===== src/rtl/jtag_axi_pkg.sv =====
// ============================================================================
// Module      : jtag_axi_pkg
// Description : Shared types, status codes and DR widths for the JTAG-to-AXI
//               bridge data registers.
// Revision    : 1.0 - initial release
// ============================================================================
`default_nettype none

package jtag_axi_pkg;

    typedef enum logic [3:0] {
        JTAG_IDLE       = 4'd0,
        JTAG_RUNNING    = 4'd1,
        JTAG_TIMEOUT_AW = 4'd2,
        JTAG_TIMEOUT_W  = 4'd3,
        JTAG_TIMEOUT_B  = 4'd4,
        JTAG_TIMEOUT_AR = 4'd5,
        JTAG_TIMEOUT_R  = 4'd6,
        JTAG_OKAY       = 4'd7,
        JTAG_SLVERR     = 4'd8,
        JTAG_DECERR     = 4'd9
    } jtag_status_e;

    typedef struct packed {
        logic [2:0] size;
        logic       txn_type;
        logic       start;
    } s_axi_jtag_ctrl_t;

    // ctrl sits at the LSB end so it is the first field shifted in/out
    typedef struct packed {
        logic [31:0]      addr;
        logic [31:0]      data_wr;
        s_axi_jtag_ctrl_t ctrl;
    } s_axi_jtag_info_t;

    typedef struct packed {
        jtag_status_e status;
        logic [31:0]  data_rd;
    } s_axi_jtag_status_t;

    typedef logic [3:0] axi_afifo_t;

    localparam int JTAG_INFO_DR_W   = $bits(s_axi_jtag_info_t);
    localparam int JTAG_STATUS_DR_W = $bits(axi_afifo_t) + $bits(s_axi_jtag_status_t);

    // A response may only be popped once the dispatch stage has a final result
    function automatic logic status_poppable(input jtag_status_e s);
        return !(s inside {JTAG_IDLE, JTAG_RUNNING, JTAG_TIMEOUT_AW, JTAG_TIMEOUT_W,
                           JTAG_TIMEOUT_B, JTAG_TIMEOUT_AR, JTAG_TIMEOUT_R});
    endfunction

endpackage

`default_nettype wire


===== src/rtl/jtag_dr_shift.sv =====
// ============================================================================
// Module      : jtag_dr_shift
// Description : Parameterised JTAG data register with capture/shift control
//               and a saturating shift-length counter.
// Revision    : 1.0 - initial release
// ============================================================================
`default_nettype none

module jtag_dr_shift #(
    parameter int W = 8
) (
    input  logic                     tck,
    input  logic                     trstn,
    input  logic                     sel,
    input  logic                     capture,
    input  logic                     shift,
    input  logic                     tdi,
    input  logic [W-1:0]             cap_data,
    output logic [W-1:0]             sr,
    output logic [$clog2(W+2)-1:0]   cnt
);

    localparam int CW = $clog2(W+2);
    localparam logic [CW-1:0] CNT_MAX = CW'(W + 1);

    always_ff @(posedge tck or negedge trstn) begin
        if (!trstn) begin
            sr  <= '0;
            cnt <= '0;
        end else if (sel) begin
            if (capture) begin
                sr  <= cap_data;
                cnt <= '0;
            end else if (shift) begin
                sr <= {tdi, sr[W-1:1]};
                // W+1 is enough to tell "exact" from "too long"
                if (cnt != CNT_MAX) begin
                    cnt <= cnt + 1'b1;
                end
            end
        end
    end

endmodule

`default_nettype wire


===== src/rtl/jtag_axi_dr_regs.sv =====
// ============================================================================
// Module      : jtag_axi_dr_regs
// Description : AXI_INFO / AXI_STATUS JTAG data registers with request commit,
//               response pop and shift-length error tracking.
// Revision    : 1.0 - initial release
// ============================================================================
`default_nettype none

module jtag_axi_dr_regs
    import jtag_axi_pkg::*;
#(
    parameter int INFO_DR_W   = $bits(s_axi_jtag_info_t),
    parameter int STATUS_DR_W = $bits(axi_afifo_t) + $bits(s_axi_jtag_status_t)
) (
    input  logic               tck,
    input  logic               trstn,
    input  logic               tdi,
    output logic               tdo_o,
    input  logic               capture_dr_i,
    input  logic               shift_dr_i,
    input  logic               update_dr_i,
    input  logic               sel_info_i,
    input  logic               sel_status_i,
    output s_axi_jtag_info_t   axi_info_o,
    output logic               axi_req_new_o,
    output logic               axi_status_rd_o,
    input  s_axi_jtag_status_t jtag_status_i,
    input  axi_afifo_t         afifo_slots_i,
    output logic               dr_err_o
);

    localparam int ICW = $clog2(INFO_DR_W + 2);
    localparam int SCW = $clog2(STATUS_DR_W + 2);
    localparam logic [ICW-1:0] INFO_LEN   = ICW'(INFO_DR_W);
    localparam logic [SCW-1:0] STATUS_LEN = SCW'(STATUS_DR_W);

    logic [INFO_DR_W-1:0]   info_sr;
    logic [STATUS_DR_W-1:0] status_sr;
    logic [ICW-1:0]         info_cnt;
    logic [SCW-1:0]         status_cnt;
    s_axi_jtag_info_t       info_q;
    jtag_status_e           cap_status;
    logic                   bypass;
    logic                   no_sel;

    assign no_sel = !sel_info_i && !sel_status_i;
    assign info_q = info_sr;

    jtag_dr_shift #(.W(INFO_DR_W)) u_info_dr (
        .tck      (tck),
        .trstn    (trstn),
        .sel      (sel_info_i),
        .capture  (capture_dr_i),
        .shift    (shift_dr_i),
        .tdi      (tdi),
        .cap_data (INFO_DR_W'(axi_info_o)),
        .sr       (info_sr),
        .cnt      (info_cnt)
    );

    jtag_dr_shift #(.W(STATUS_DR_W)) u_status_dr (
        .tck      (tck),
        .trstn    (trstn),
        .sel      (sel_status_i),
        .capture  (capture_dr_i),
        .shift    (shift_dr_i),
        .tdi      (tdi),
        .cap_data (STATUS_DR_W'({afifo_slots_i, jtag_status_i.status, jtag_status_i.data_rd})),
        .sr       (status_sr),
        .cnt      (status_cnt)
    );

    always_comb begin
        tdo_o = bypass;
        if (sel_info_i) begin
            tdo_o = info_sr[0];
        end else if (sel_status_i) begin
            tdo_o = status_sr[0];
        end
    end

    always_ff @(posedge tck or negedge trstn) begin
        if (!trstn) begin
            axi_info_o      <= '0;
            axi_req_new_o   <= 1'b0;
            axi_status_rd_o <= 1'b0;
            dr_err_o        <= 1'b0;
            cap_status      <= JTAG_IDLE;
            bypass          <= 1'b0;
        end else begin
            axi_req_new_o   <= 1'b0;
            axi_status_rd_o <= 1'b0;

            // start=1 image is visible only during the request pulse
            if (axi_req_new_o) begin
                axi_info_o.ctrl.start <= 1'b0;
            end

            if (capture_dr_i) begin
                if (no_sel) begin
                    bypass <= 1'b0;
                end
                if (sel_status_i) begin
                    cap_status <= jtag_status_i.status;
                end
                if (sel_info_i && !axi_info_o.ctrl.start) begin
                    dr_err_o <= 1'b0;
                end
            end

            if (shift_dr_i && no_sel) begin
                bypass <= tdi;
            end

            if (update_dr_i && sel_info_i) begin
                if (info_cnt == INFO_LEN) begin
                    axi_info_o    <= info_q;
                    axi_req_new_o <= info_q.ctrl.start;
                end else begin
                    dr_err_o <= 1'b1;
                end
            end

            if (update_dr_i && sel_status_i) begin
                if (status_cnt >= STATUS_LEN) begin
                    axi_status_rd_o <= status_poppable(cap_status);
                end else begin
                    dr_err_o <= 1'b1;
                end
            end
        end
    end

endmodule

`default_nettype wire


===== config.mk =====
export PLATFORM = asap7
export DESIGN_NAME = jtag_axi_dr_regs
export DESIGN_NICKNAME = d
export VERILOG_FILES = /design/src/rtl/jtag_axi_pkg.sv /design/src/rtl/jtag_dr_shift.sv /design/src/rtl/jtag_axi_dr_regs.sv
export SDC_FILE = /design/constraint.sdc
export NUM_CORES = 1
export LEC_CHECK = 0
export ABC_AREA = 1
export BUFFER_PORTS_ARGS = -buffer_cell BUFx2_ASAP7_75t_R
export CORE_ASPECT_RATIO = 1.2
export CORE_UTILIZATION = 55
export CORNER = BC
export DETAILED_ROUTE_END_ITERATION = 8
export PLACE_DENSITY = 0.84
export SYNTH_ARGS = -nofsm -noshare
export SYNTH_HDL_FRONTEND = slang
export SYNTH_SLANG_ARGS = --single-unit

===== constraint.sdc =====
# times in ps, capacitances in fF
create_clock -name tck -period 240 [get_ports tck]
set_input_delay 24 -clock tck [delete_from_list [all_inputs] [get_ports tck]]
set_output_delay 24 -clock tck [all_outputs]
set_load 1 [all_outputs]

==> qor.yml <==
min_path:
  hp-class: "input pin to flip-flop"
  hold_depth: 5
  hold_start: "update_dr_i"
  worstHoldEndpoint: "dr_err_o"
drt:
  drcViolationCount: 0
  finalWirelength_um: 3100
  wl_per_cell_um: 1.87
  drt.antenna.violating_nets: 0
  drtIter0Drc: 258
  viasPerCell: 6.80
  drtPass1Iterations: 4
  vias: 11239
setup_path:
  crit_top_cell: "NAND2x1"
  r2r-start: "u_info_dr.cnt[4]"
  r2r_setup_slack_ps: 14
  critPathArrivalTime_ps: 283
  required_ps: 297
  slowest_stage: "DFFASRHQNx1"
  crit_buf_inv: 1
  path_cells: "NAND2x1 > NOR2x1 > AND3x4 > BUFx24 > NAND3x1 > NAND2x1"
  worstPathMaxFanout: 70
  r2r_cells: 6
  crit_path_end_kind: "flip-flop"
  max_stage_delay_ps: 55
  crit_path_start_kind: "flip-flop"
  r2r-end: "axi_info_o[56]"
  critPathTopFamily: "simple AND/OR/NAND/NOR gates"
  critPathKind: "flip-flop to flip-flop"
timing:
  fin_crit_sh: 0.942
  relSlewSlack: 0.382
  drv_slew: 0
  hold_viol: 0
  fin_setup_tns_ps: 0
  finClkSkew_ps: 4.59
  finalSetupViolations: 0
  rsz0062_at_grt: "no"
  holdWs_ps: 4.91
  period_needed_ps: 226
  tightest_slew_ps: 198
  fin_ws_ps: 13.8
  fmax_mhz: 4420
global_route:
  grt_overflow_total: 0
  grt_pass1_wl_um: 5130
  track_usage: 0.106
  grt_pass1_vias: 10649
  grt_max_degree: 90
floorplan:
  ioPinCount: 121
  coreArea_um2: 290
  rows: 69
  die_h_um: 20.7
  die-area_um2: 366
  initial_core_util: 0.556
  die_w_um: 17.6
logic_synthesis:
  synth_top_area_cell: "DFFASRHQNx1"
  synth.cell_area_um2: 161
  synth_cells: 1121
  synth_compound_area_frac: 0.206
  synth_cell_types: 24
  synth_comb_area_leader: "simple AND/OR/NAND/NOR gates"
  yosysSeqAreaShare: 0.468
  avgSynthCellArea_um2: 0.144
  synth_fa_ha_area_frac: 0
  yosys-top-cells-area: "DFFASRHQNx1 (47%), NAND2x1 (9.1%), AO21x1 (8.9%)"
  synth_top_area_share: 0.468
  synth-xor-area-share: 0.00199
  synth-seq-cells: 199
  yosys_warnings: 1
  synth-simple-area-share: 0.244
power:
  ir_worst_vdd_mv: 6.67
  power.density_nw_per_um2: 13600
  power_leakage_uw: 0.0879
layout:
  drive_gt1_frac: 0.237
  area_growth_pct: 19.5
  fill_cells: 1383
  fin_nets: 1550
  antenna_cells: 0
clock_tree:
  cts_resized: 0
  path_clk_slew_ps: 15
  numCtsBuffers: 17
  clk_latency_ps: 65
  cts_setup_buffers: 0
  htreeDepth: 4
  root_buffer: "BUFx4"
  cts_tree: "built"
  cts_sinks: 199
  clock_path_buffers: 2
placed_design:
  place.detailed.hpwl_um: 1920
  place_congestion: 0.550
  port_buffers: 120
  pre_cts_slack_ps: 37.4
run:
  maxCapViolations: 0
outcome:
  run_status: "complete, no violations"
[cell type report]
type                            count  area [µm²]  area share
Timing Repair Buffer              241        19.3       0.100
Clock inverter                      5       0.423     0.00220
Tie cell                          199        8.70      0.0452
Clock buffer                       26        4.65      0.0241
Tap cell                          138        4.02      0.0209
Sequential cell                   199        75.4       0.392
Multi-Input combinational cell    682        73.0       0.379
Inverter                          162        7.14      0.0371
[through the flow]
step	area, µm²	instances	total power [µW]	util
after floorplan	170	1319	1510	-
after global placement	180	1522	1600	0.622
after detailed placement	180	1522	1600	0.622
after CTS	193	1652	2620	0.665
after global routing	193	1652	2690	0.665
final	193	1652	2610	0.665
[worst min-delay path, stage by stage]
cell and delay (ps):
BUFx2 11, BUFx2 15, NAND2x1 10, OAI21x1 6, AO21x1 12
[cells by family (layout without fill, tap and decap cells)]
family                    count (synthesis)  after routing
DFF                                     199            199
AOI/OAI and AO/OA                       292            292
and+or+nand+nor                         388            388
buffers and inverters                   239            434
other                                     1            199
xor gates and xnor gates                  2              2
[cells in the mapped netlist, drive strengths merged]
cell type,n
AND2,74
AND3,4
AND4,2
AO21,164
AO32,1
AOI21,4
AOI211,67
BUF,77
DFFASRHQN,199
INV,162
NAND2,168
NAND3,71
NOR2,64
NOR3,1
OA21,4
OAI21,52
OR2,2
OR3,2
TIEHI,1
XOR2,2
[layer usage]
layer / vias to the layer above / GRT usage / wire (µm)
M6: 0 / 0 / 0
M7: - / 0 / 0
M5: 0 / 0.0226 / 69
M2: 6245 / 0.248 / 1060
M4: 87 / 0.0232 / 311
M1: 4139 / - / -
M3: 768 / 0.223 / 1660
[where the power goes]
group | internal, µW | switching (µW)
clock | 538 | 448
combinational | 227 | 326
sequential | 998 | 78.3
[placed cells by master, fill, tap and decap left out, types with 3 or more instances in the layout]
cell | netlist | layout
AO21x1 | 164 | 164
OAI21x1 | 52 | 52
AOI211x1 | 67 | 67
INVx4 | 0 | 3
BUFx3 | 2 | 9
AOI21x1 | 4 | 4
AND3x1 | 4 | 3
BUFx8 | 0 | 3
NOR2x1 | 64 | 64
INVx1 | 160 | 160
DFFASRHQNx1 | 199 | 199
BUFx2 | 73 | 222
NAND2x1 | 167 | 166
BUFx10 | 0 | 16
BUFx6f | 2 | 11
TIEHIx1 | 1 | 199
OA21x2 | 4 | 4
NAND3x1 | 71 | 71
AND2x2 | 74 | 73
[registers in the layout (all words and copies together), names as in the netlist]
name	count
axi_status_rd_o	1
axi_info_o	69
axi_req_new_o	1
bypass	1
u_info_dr.cnt	7
u_status_dr.cnt	6
u_info_dr.sr	69
u_status_dr.sr	40
dr_err_o	1
cap_status	4
[worst max-delay path by stage]
stage                                end        startpoint  depth (start not counted)
after floorplan            axi_info_o[0]  u_info_dr.cnt[4]                          9
after global placement    axi_info_o[46]  u_info_dr.cnt[4]                          7
after detailed placement  axi_info_o[45]  u_info_dr.cnt[4]                          7
after CTS                 axi_info_o[56]  u_info_dr.cnt[4]                          7
after global routing      axi_info_o[19]  u_info_dr.cnt[4]                          7
final                     axi_info_o[56]  u_info_dr.cnt[4]                          6
[what timing repair did]
item | CTS | global route
endpoints found under the hold margin | 103 | 0
hold buffers | 99 | 0
setup endpoints to repair | 0 | 0
Power figures use the tool's default switching activity.
